`src/rtl/cap_sched_pkg.sv`:
```
// Shared definitions for the I/Q capture scheduler: state encoding,
// requester indices and the default frame depth.
package cap_sched_pkg;

    typedef enum logic [2:0] {
        ST_IDLE    = 3'd0,
        ST_FLUSH   = 3'd1,
        ST_CAPTURE = 3'd2,
        ST_SETTLE  = 3'd3,
        ST_KICK    = 3'd4,
        ST_DRAIN   = 3'd5,
        ST_ACK     = 3'd6
    } cap_state_e;

    localparam int HOST      = 0;
    localparam int DSP       = 1;
    localparam int CAP_DEPTH = 120;

    // Requester index to one-hot grant/ack vector.
    function automatic logic [1:0] idx2oh(input logic idx);
        idx2oh = idx ? 2'b10 : 2'b01;
    endfunction

endpackage

```
`src/rtl/cap_rr_arb2.sv`:
```
// Two-way round-robin arbiter. The last-served pointer moves only when the
// scheduler retires a frame, so the winner is stable for the whole IDLE cycle.
module cap_rr_arb2
    import cap_sched_pkg::*;
(
    input  logic       clk,
    input  logic       rstb,
    input  logic [1:0] req,
    input  logic       upd,
    input  logic       served,
    output logic       win
);

    logic last_q, last_d;

    // Remember who was served when the frame is acknowledged.
    always_comb begin
        last_d = upd ? served : last_q;
    end

    // Pointer starts at DSP so the host wins the first contention.
    always_ff @(posedge clk or negedge rstb) begin
        if (!rstb) last_q <= 1'(DSP);
        else       last_q <= last_d;
    end

    // Single requester wins outright; on contention the one not served last wins.
    always_comb begin
        case (req)
            2'b10:   win = 1'(DSP);
            2'b11:   win = ~last_q;
            default: win = 1'(HOST);
        endcase
    end

endmodule

```
`src/rtl/cap_sched.sv`:
```
// Capture/readout scheduler: grants the shared capture buffer, gates the
// sample enable for exactly one frame, kicks readout and waits for it.
module cap_sched
    import cap_sched_pkg::*;
#(
    parameter int DEPTH   = CAP_DEPTH,
    parameter int SKIP    = 0,
    parameter int CNT_W   = 8,
    parameter int TIMEOUT = 255
) (
    input  logic       clk,
    input  logic       rstb,
    input  logic [1:0] req,
    input  logic       sample_valid_in,
    input  logic       mem_out_done,
    output logic       cap_en_out,
    output logic       mem_done,
    output logic [1:0] gnt,
    output logic [1:0] ack,
    output logic       timeout_o,
    output logic       busy
);

    localparam int WD_W = (TIMEOUT > 1) ? $clog2(TIMEOUT) : 1;
    localparam logic [CNT_W-1:0] SKIP_LAST  = CNT_W'((SKIP > 0) ? SKIP - 1 : 0);
    localparam logic [CNT_W-1:0] DEPTH_LAST = CNT_W'(DEPTH - 1);
    localparam logic [WD_W-1:0]  WD_LAST    = WD_W'(TIMEOUT - 1);

    cap_state_e       state_q, state_d;
    logic [CNT_W-1:0] cnt_q, cnt_d;
    logic [WD_W-1:0]  wd_q, wd_d;
    logic             settle_q, settle_d;
    logic             owner_q, owner_d;
    logic             to_q, to_d;
    logic             win;
    logic             wd_exp;

    assign wd_exp = (wd_q == WD_LAST);

    cap_rr_arb2 u_arb (
        .clk    (clk),
        .rstb   (rstb),
        .req    (req),
        .upd    (state_q == ST_ACK),
        .served (owner_q),
        .win    (win)
    );

    // State and bookkeeping registers; reset mid-frame simply abandons it.
    always_ff @(posedge clk or negedge rstb) begin
        if (!rstb) begin
            state_q  <= ST_IDLE;
            cnt_q    <= '0;
            wd_q     <= '0;
            settle_q <= 1'b0;
            owner_q  <= 1'b0;
            to_q     <= 1'b0;
        end else begin
            state_q  <= state_d;
            cnt_q    <= cnt_d;
            wd_q     <= wd_d;
            settle_q <= settle_d;
            owner_q  <= owner_d;
            to_q     <= to_d;
        end
    end

    // Next-state: req is only looked at in IDLE, so mid-frame drops are ignored.
    always_comb begin
        state_d = state_q;
        case (state_q)
            ST_IDLE:    if (|req) state_d = (SKIP == 0) ? ST_CAPTURE : ST_FLUSH;
            ST_FLUSH:   if (sample_valid_in && cnt_q == SKIP_LAST) state_d = ST_CAPTURE;
            ST_CAPTURE: if (sample_valid_in && cnt_q == DEPTH_LAST) state_d = ST_SETTLE;
            ST_SETTLE:  if (settle_q) state_d = ST_KICK;
            ST_KICK:    state_d = ST_DRAIN;
            ST_DRAIN:   if (mem_out_done || wd_exp) state_d = ST_ACK;
            ST_ACK:     state_d = ST_IDLE;
            default:    state_d = ST_IDLE;
        endcase
    end

    // Counters clear on every state change; SETTLE waits out the buffer's
    // two-stage write path before the readout kick.
    always_comb begin
        cnt_d    = cnt_q;
        wd_d     = wd_q;
        settle_d = settle_q;
        owner_d  = owner_q;
        to_d     = to_q;
        if (state_d != state_q) begin
            cnt_d    = '0;
            wd_d     = '0;
            settle_d = 1'b0;
        end else begin
            if ((state_q == ST_FLUSH || state_q == ST_CAPTURE) && sample_valid_in)
                cnt_d = cnt_q + 1'b1;
            if (state_q == ST_DRAIN)
                wd_d = wd_q + 1'b1;
            if (state_q == ST_SETTLE)
                settle_d = 1'b1;
        end
        if (state_q == ST_IDLE && |req)
            owner_d = win;
        // A real out_done on the expiry cycle counts as a normal completion.
        if (state_q == ST_DRAIN)
            to_d = wd_exp && !mem_out_done;
    end

    // Outputs decode straight from the state register; the enable is the
    // only write path into the buffer.
    always_comb begin
        busy       = (state_q != ST_IDLE);
        cap_en_out = sample_valid_in && (state_q == ST_CAPTURE);
        mem_done   = (state_q == ST_KICK);
        gnt        = busy ? idx2oh(owner_q) : 2'b00;
        ack        = (state_q == ST_ACK) ? idx2oh(owner_q) : 2'b00;
        timeout_o  = (state_q == ST_ACK) && to_q;
    end

endmodule

```
`config.mk`:
```
export PLATFORM = asap7
export DESIGN_NAME = cap_sched
export DESIGN_NICKNAME = d
export VERILOG_FILES = /design/src/rtl/cap_sched_pkg.sv /design/src/rtl/cap_rr_arb2.sv /design/src/rtl/cap_sched.sv
export SDC_FILE = /design/constraint.sdc
export NUM_CORES = 1
export LEC_CHECK = 0
export BUFFER_PORTS_ARGS = -buffer_cell BUFx2_ASAP7_75t_R
export CAP_MARGIN = 10
export CORE_UTILIZATION = 45
export CORNER = TC
export DETAILED_ROUTE_END_ITERATION = 8
export SYNTH_ARGS = -nofsm -noshare
export SYNTH_HDL_FRONTEND = slang
export SYNTH_HIERARCHICAL = 1
export SYNTH_MINIMUM_KEEP_SIZE = 0
export SYNTH_SLANG_ARGS = --single-unit
```
`constraint.sdc`:
```
# times in ps, capacitances in fF
create_clock -name clk -period 767 [get_ports clk]
set_input_delay 76.7 -clock clk [delete_from_list [all_inputs] [get_ports clk]]
set_output_delay 76.7 -clock clk [all_outputs]
set_load 0.5 [all_outputs]
```
==> results by group, run 1 <==
Status
  – Status: finished, final reports clean

STA
  – Slew of the pin with the lowest slew margin: 119 ps
  – Slew HR: 62.8%
  – Final hold violations: 0
  – TNS Setup: 0 ps
  – Period utilization: 48.6%
  – Final Critical Period: 373 ps
  – Final Max Slew Viols: 0
  – Fmax achieved: 2.68 GHz
  – Skew final: 4.16 ps
  – Setup WS post-layout: 394 ps
  – RSZ-0062 raised after global routing: false
  – Final setup vio count: 0

Critical path
  – Worst R2R Setup Slack: 401 ps
  – Worst setup SP type: flop
  – Reg2reg start: state_q[0]
  – Critical Path End Type: output pin
  – Req. time, crit path: 690 ps
  – R2R depth: 5
  – Reg2reg end: cnt_q[5]
  – Largest fanout on the critical path: 12
  – Arrival time worst endpoint: 296 ps
  – CP Class: reg -> out

Route
  – WL final: 394 um
  – Router iterations before antenna repair: 3
  – Wirelength per Cell: 1.69 um
  – Initial DRC count: 9
  – Drt drc: 0
  – Via count: 1525
  – Via density: 6.55
  – WL M2: 152 um
  – Number of routed nets with antenna violations: 0
  – M3 WL: 208 um
  – M4 routed WL: 26 um

Pwr
  – Leak: 18.3 nW
  – Sw frac: 39.4%
  – Clock power share: 13.9%
  – PwrDens: 4550 mW/mm^2
  – VDD IR max: 1340 uV
  – Switching power: 44.5 uW
  – Comb pwr share: 45.3%
  – Sequential share of power: 40.7%
  – Int Pwr: 68.3 uW

Logic synthesis
  – Synth warn: 33
  – Synthesized instance count: 152
  – Yosys reg bits: 23
  – Mapped Avg Cell Area: 0.143 sq um
  – Synthesized area: 21.8 sq um
  – Seq/Total Area, Yosys: 40.1%
  – Synth cell types: 31

Clocking
  – Post-CTS Setup Inserts: 0
  – TritonCTS clock tree: done
  – Total CTS buffers: 3
  – CTS Root Cell: BUFx2
  – Max clock buf depth: 2
  – Post-CTS Hold Buffers: 0
  – Post-CTS sizing: 0
  – Clock-pin slew on the worst setup and hold paths: 38 ps
  – Clk Latency, worst-skew pair: 48 ps
  – Clock sink total: 23
  – H-tree levels: 1

Die
  – Die H: 8.95 um
  – Die W: 8.95 um
  – Floorplan Core Area: 46.7 sq um
  – Die area: 80.1 sq um
  – Starting density of the core: 46.6%
  – # IOs: 14
  – Row count: 25

Cells and area
  – Area Overhead vs Synth: 13.9%
  – Diodes inserted: 0
  – Share of post-route cells with drive strength above 1: 37.2%
  – Fin nets: 190

GRT
  – Largest net degree at the start of global routing: 24
  – Global Route Usage Sum: 6.58%
  – Number of global-route vias before repair: 1452
  – First-pass GRT wire length: 669 um
  – GRT overflow: 0

Run
  – Max cap viols: 0

Worst hold path
  – Worst min path class: in -> async

Placement
  – DP Worst Slack: 409 ps
  – Final Wtd Congestion: 0.530
  – Number of port buffers: 13
  – DP HPWL: 285 um
==> registers in the layout, indices dropped and copies added (netlist names) <==
| name | count |
|---|---|
| u_arb/last_q | 1 |
| state_q | 3 |
| owner_q | 1 |
| settle_q | 1 |
| wd_q | 8 |
| cnt_q | 8 |
| to_q | 1 |
==> layer usage <==
metal / global-route usage [%] / vias to the layer above / part of all wire (%)
M1: - / 579 / -
M6: 0 / 0 / 0
M5: 1.70 / 0 / 1.8
M4: 1.47 / 7 / 6.6
M3: 14.1 / 53 / 53
M2: 14.5 / 886 / 39
M7: 0 / - / 0
==> cells in the mapped netlist <==
cell type | number | share of area [%]
AND2x2 | 11 | 4.4
OAI21x1 | 10 | 5.4
AO21x1 | 4 | 1.6
NOR3x1 | 1 | 0.74
OA211x2 | 17 | 9.1
TIEHIx1 | 2 | 0.40
AND3x1 | 4 | 1.6
NAND3x1 | 2 | 1.5
INVx1 | 13 | 2.6
OR5x1 | 2 | 1.1
OA22x2 | 1 | 0.67
AO21x2 | 1 | 0.47
BUFx2 | 5 | 1.7
OA31x2 | 1 | 1.0
OR3x4 | 1 | 0.60
NAND2x1 | 3 | 1.2
AND4x1 | 5 | 2.3
AOI221x1 | 1 | 0.94
NOR2x1 | 6 | 2.4
XNOR2x2 | 3 | 2.2
AO221x1 | 1 | 0.67
OA21x2 | 4 | 1.9
DFFASRHQNx1 | 23 | 40
OR2x2 | 1 | 0.40
BUFx6f | 1 | 0.67
OR4x1 | 4 | 1.9
AND5x1 | 1 | 0.54
BUFx3 | 1 | 0.40
OR3x1 | 12 | 4.8
INVx2 | 3 | 0.80
XOR2x2 | 8 | 5.9
==> power groups by stage <==
stage                     registers [mW]  clock network [mW]  logic (mW)
after floorplan                   0.0432                   0      0.0487
final                             0.0459              0.0157      0.0511
after global routing              0.0468              0.0171      0.0542
after detailed placement          0.0471                   0      0.0511
after CTS                         0.0461              0.0162      0.0513
after global placement            0.0469                   0      0.0505
==> kinds of logic (layout without fill, tap and decap cells) <==
group,count (synthesis),after routing,share of synthesized area (%)
DFF,23,23,40.1
xor gates and xnor gates,11,11,8.11
other,2,23,0.402
and+or+nand+nor,53,53,23.5
buffers and inverters,23,33,6.17
AOI/OAI and AO/OA,40,40,21.7
==> how the worst max path moves through the flow <==
| stage | start | slack (ps) | cells past startpoint | to |
|---|---|---|---|---|
| final | state_q[0] | 394 | 4 | cap_en_out |
| after global routing | state_q[0] | 380 | 4 | cap_en_out |
| after floorplan | wd_q[3] | 457 | 6 | cnt_q[0] |
| after global placement | state_q[0] | 415 | 5 | cnt_q[3] |
| after CTS | state_q[0] | 393 | 4 | cap_en_out |
| after detailed placement | state_q[0] | 409 | 5 | cnt_q[3] |
==> cell type report <==
class,count,area [sq um]
flip-flops and latches,23,8.72
fillers,261,21.9
multi-input cells,104,11.6
tie cells,23,1.01
clock buffers,4,0.292
inverters,16,0.744
well taps,50,1.46
repair buffers,13,0.948
==> per-stage QoR <==
stage / cell area (sq um) / utilization [%] / total power, mW / cells / hold slack [ps]
after floorplan: 22.7 / - / 0.0919 / 173 / 50.0
after global placement: 24.5 / 52.5 / 0.0974 / 229 / 56.7
after detailed placement: 24.5 / 52.5 / 0.0981 / 229 / 58.4
after CTS: 24.8 / 53.1 / 0.114 / 233 / 36.8
after global routing: 24.8 / 53.1 / 0.118 / 233 / 35.7
final: 24.8 / 53.1 / 0.113 / 233 / 37.0
==> cell usage in the layout (no fill, tap or decap) <==
master,netlist,layout
AND2x2,11,11
AND3x1,4,4
AND4x1,5,5
AND5x1,1,1
AO21x1,4,4
AO21x2,1,1
AO221x1,1,1
AOI221x1,1,1
BUFx2,5,17
DFFASRHQNx1,23,23
INVx1,13,13
INVx2,3,3
NAND2x1,3,3
NAND3x1,2,2
NOR2x1,6,6
NOR3x1,1,1
OA211x2,17,17
OA21x2,4,4
OA22x2,1,1
OA31x2,1,1
OAI21x1,10,10
OR2x2,1,1
OR3x1,12,12
OR3x4,1,1
OR4x1,4,4
OR5x1,2,2
TIEHIx1,2,23
XNOR2x2,3,3
XOR2x2,8,8
==> critical path, stage by stage, from the launching register on <==
cell and delay (ps):
DFFASRHQNx1 106, INVx1 55, OR4x1 50, INVx1 15
BUFx2 20
(Power assumes the default switching activity.)
==> inputs of run 2 (changes only) <==
clock period = 380 ps   (was 767 ps; I/O delays follow)
==> results by group, run 2 (synthesis results as in run 1) <==
GRT
  – First-pass GRT wire length: 637 um (-4.8%)
  – GRT overflow: 0 (unchanged)
  – Largest net degree at the start of global routing: 24 (unchanged)
  – Global Route Usage Sum: 6.28% (-0.30 points)
  – Number of global-route vias before repair: 1386 (-4.5%)

Route
  – Router iterations before antenna repair: 4 (+1)
  – WL final: 388 um (-1.5%)
  – Via count: 1503 (-1.4%)
  – Initial DRC count: 38 (+29)
  – Number of routed nets with antenna violations: 0 (unchanged)
  – Via density: 6.40 (-2.3%)
  – Drt drc: 0 (unchanged)
  – Wirelength per Cell: 1.65 um (-2.4%)

Clocking
  – TritonCTS clock tree: done
  – Post-CTS Setup Inserts: 0 (unchanged)
  – Total CTS buffers: 3 (unchanged)
  – Post-CTS sizing: 0 (unchanged)
  – H-tree levels: 1 (unchanged)
  – Max clock buf depth: 2 (unchanged)
  – Clock-pin slew on the worst setup and hold paths: 39 ps (+2 ps)
  – Clock sink total: 23 (unchanged)
  – Post-CTS Hold Buffers: 1 (+1)
  – CTS Root Cell: BUFx2
  – Clk Latency, worst-skew pair: 49 ps (about the same)

Critical path
  – Crit-path leading delay family: simple AND/OR/NAND/NOR gates
  – Arrival time worst endpoint: 370 ps (+74 ps)
  – Req. time, crit path: 412 ps (-278 ps)
  – Largest fanout on the critical path: 17 (+5)
  – Critical Path End Type: flop
  – Slowest-stage cell, CP: DFFASRHQNx1
  – CP cell instances: INVx2 > OR3x1 > AO21x1 > AND4x1 > OA211x2
  – Slowest Stage Delay on Critical Path: 96 ps (-10 ps)
  – Worst setup SP type: flop
  – CP Buf/Inv Count: 1 (-2)
  – CP Class: reg -> reg

Pwr
  – VDD IR max: 1700 uV (+27%)
  – Overall Power: 230 uW (+100%)
  – PwrDens: 9230 mW/mm^2 (+100%)
  – Leak: 18.6 nW (+1.4%)

Placement
  – Placed insts: 230 (+0.44%)
  – Post-DP Area: 24.6 sq um (+0.36%)
  – DP HPWL: 279 um (-2.2%)
  – Final Wtd Congestion: 0.543 (+2.5%)
  – Number of port buffers: 13 (unchanged)

Cells and area
  – Post-layout util: 53.4% (+0.34 points)
  – Post-Layout Inst Area: 24.9 sq um (+0.65%)
  – Commonest cells after routing, fill and taps aside: DFFASRHQNx1, TIEHIx1, BUFx2
  – Diodes inserted: 0 (unchanged)
  – Final std cells w/o fill: 235 (+0.86%)
  – Share of post-route cells with drive strength above 1: 37.8% (+0.68 points)
  – Biggest regs: cnt_q x8, wd_q x8, state_q x3
  – Area Overhead vs Synth: 14.6%
  – Fin nets: 192 (+1.1%)

Run
  – Max cap viols: 0 (unchanged)

STA
  – Slew of the pin with the lowest slew margin: 116 ps (-3.15 ps)
  – Final Critical Period: 338 ps
  – TNS Setup: 0 ps (unchanged)
  – Period utilization: 89.0%
  – Fmax achieved: 2.96 GHz
  – Skew final: 4.67 ps (+0.506 ps)
  – Final Max Slew Viols: 0 (unchanged)
  – RSZ-0062 raised after global routing: false
  – Final hold violations: 0 (unchanged)
  – Slew HR: 63.8% (+0.99 points)
  – Final setup vio count: 0 (unchanged)

Die
  – Floorplan Core Area: 46.7 sq um (unchanged)
  – Starting density of the core: 46.6% (unchanged)
  – Die area: 80.1 sq um (unchanged)
  – Die W: 8.95 um (unchanged)
  – # IOs: 14 (unchanged)
  – Row count: 25 (unchanged)
  – Die H: 8.95 um (unchanged)

Worst hold path
  – Worst min path class: in -> reg

Status
  – Status: finished, final reports clean
==> run 2: cell types whose count changed in the layout (fill, tap and decap cells not counted) <==
cell and delta:
BUFx2 +1, BUFx3 +1
==> run 2: area by class of cell <==
cell class	count	area, sq um
fill	272	21.7
multi-input combinational	104	11.6
sequential	23	8.72
tap	50	1.46
timing repair buffer	15	1.11
tie	23	1.01
inverter	16	0.744
clock buffer	4	0.292
==> run 2: metal layers <==
metal / wire, um / up-vias / global-route usage, %
M1: - / 583 / -
M2: 159 / 843 / 14.6
M3: 194 / 70 / 12.8
M4: 30 / 7 / 1.63
M5: 5 / 0 / 1.43
M6: 0 / 0 / 0
M7: 0 / - / 0
==> run 2: metrics by stage <==
step           setup WS [ps]  hold WS, ps
3_5_place_dp            50.7         58.7
3_3_place_gp            53.0         57.4
4_1_cts                 43.3         4.21
6_report                41.6         4.50
2_1_floorplan           70.2         11.3
5_1_grt                 29.8         2.08
==> run 2: final timing paths <==
check,from,endpoint,slack [ps],depth (start not counted)
worst max-delay path,state_q[1],cnt_q[2],42,5
worst min register to register,to_q,to_q,55,1
max in group asynchronous,rstb,u_arb/last_q,311,2
min in group asynchronous,rstb,owner_q,13,2
worst max register to register,state_q[1],cnt_q[2],42,5
worst min-delay path,mem_out_done,to_q,5,3
==> run 2: worst min-delay path, delay by kind of cell <==
kind                   cells  cell delay [ps]
buffers and inverters      1               14
AND/OR/NAND/NOR            1               15
AO/OA/AOI/OAI              1                8
==> run 2: report_power, final <==
| group | switching (mW) | leakage, nW | internal [mW] |
|---|---|---|---|
| registers | 0.0170 | 3.50 | 0.0706 |
| logic | 0.0520 | 14.8 | 0.0583 |
| clock network | 0.0214 | 0.273 | 0.0108 |
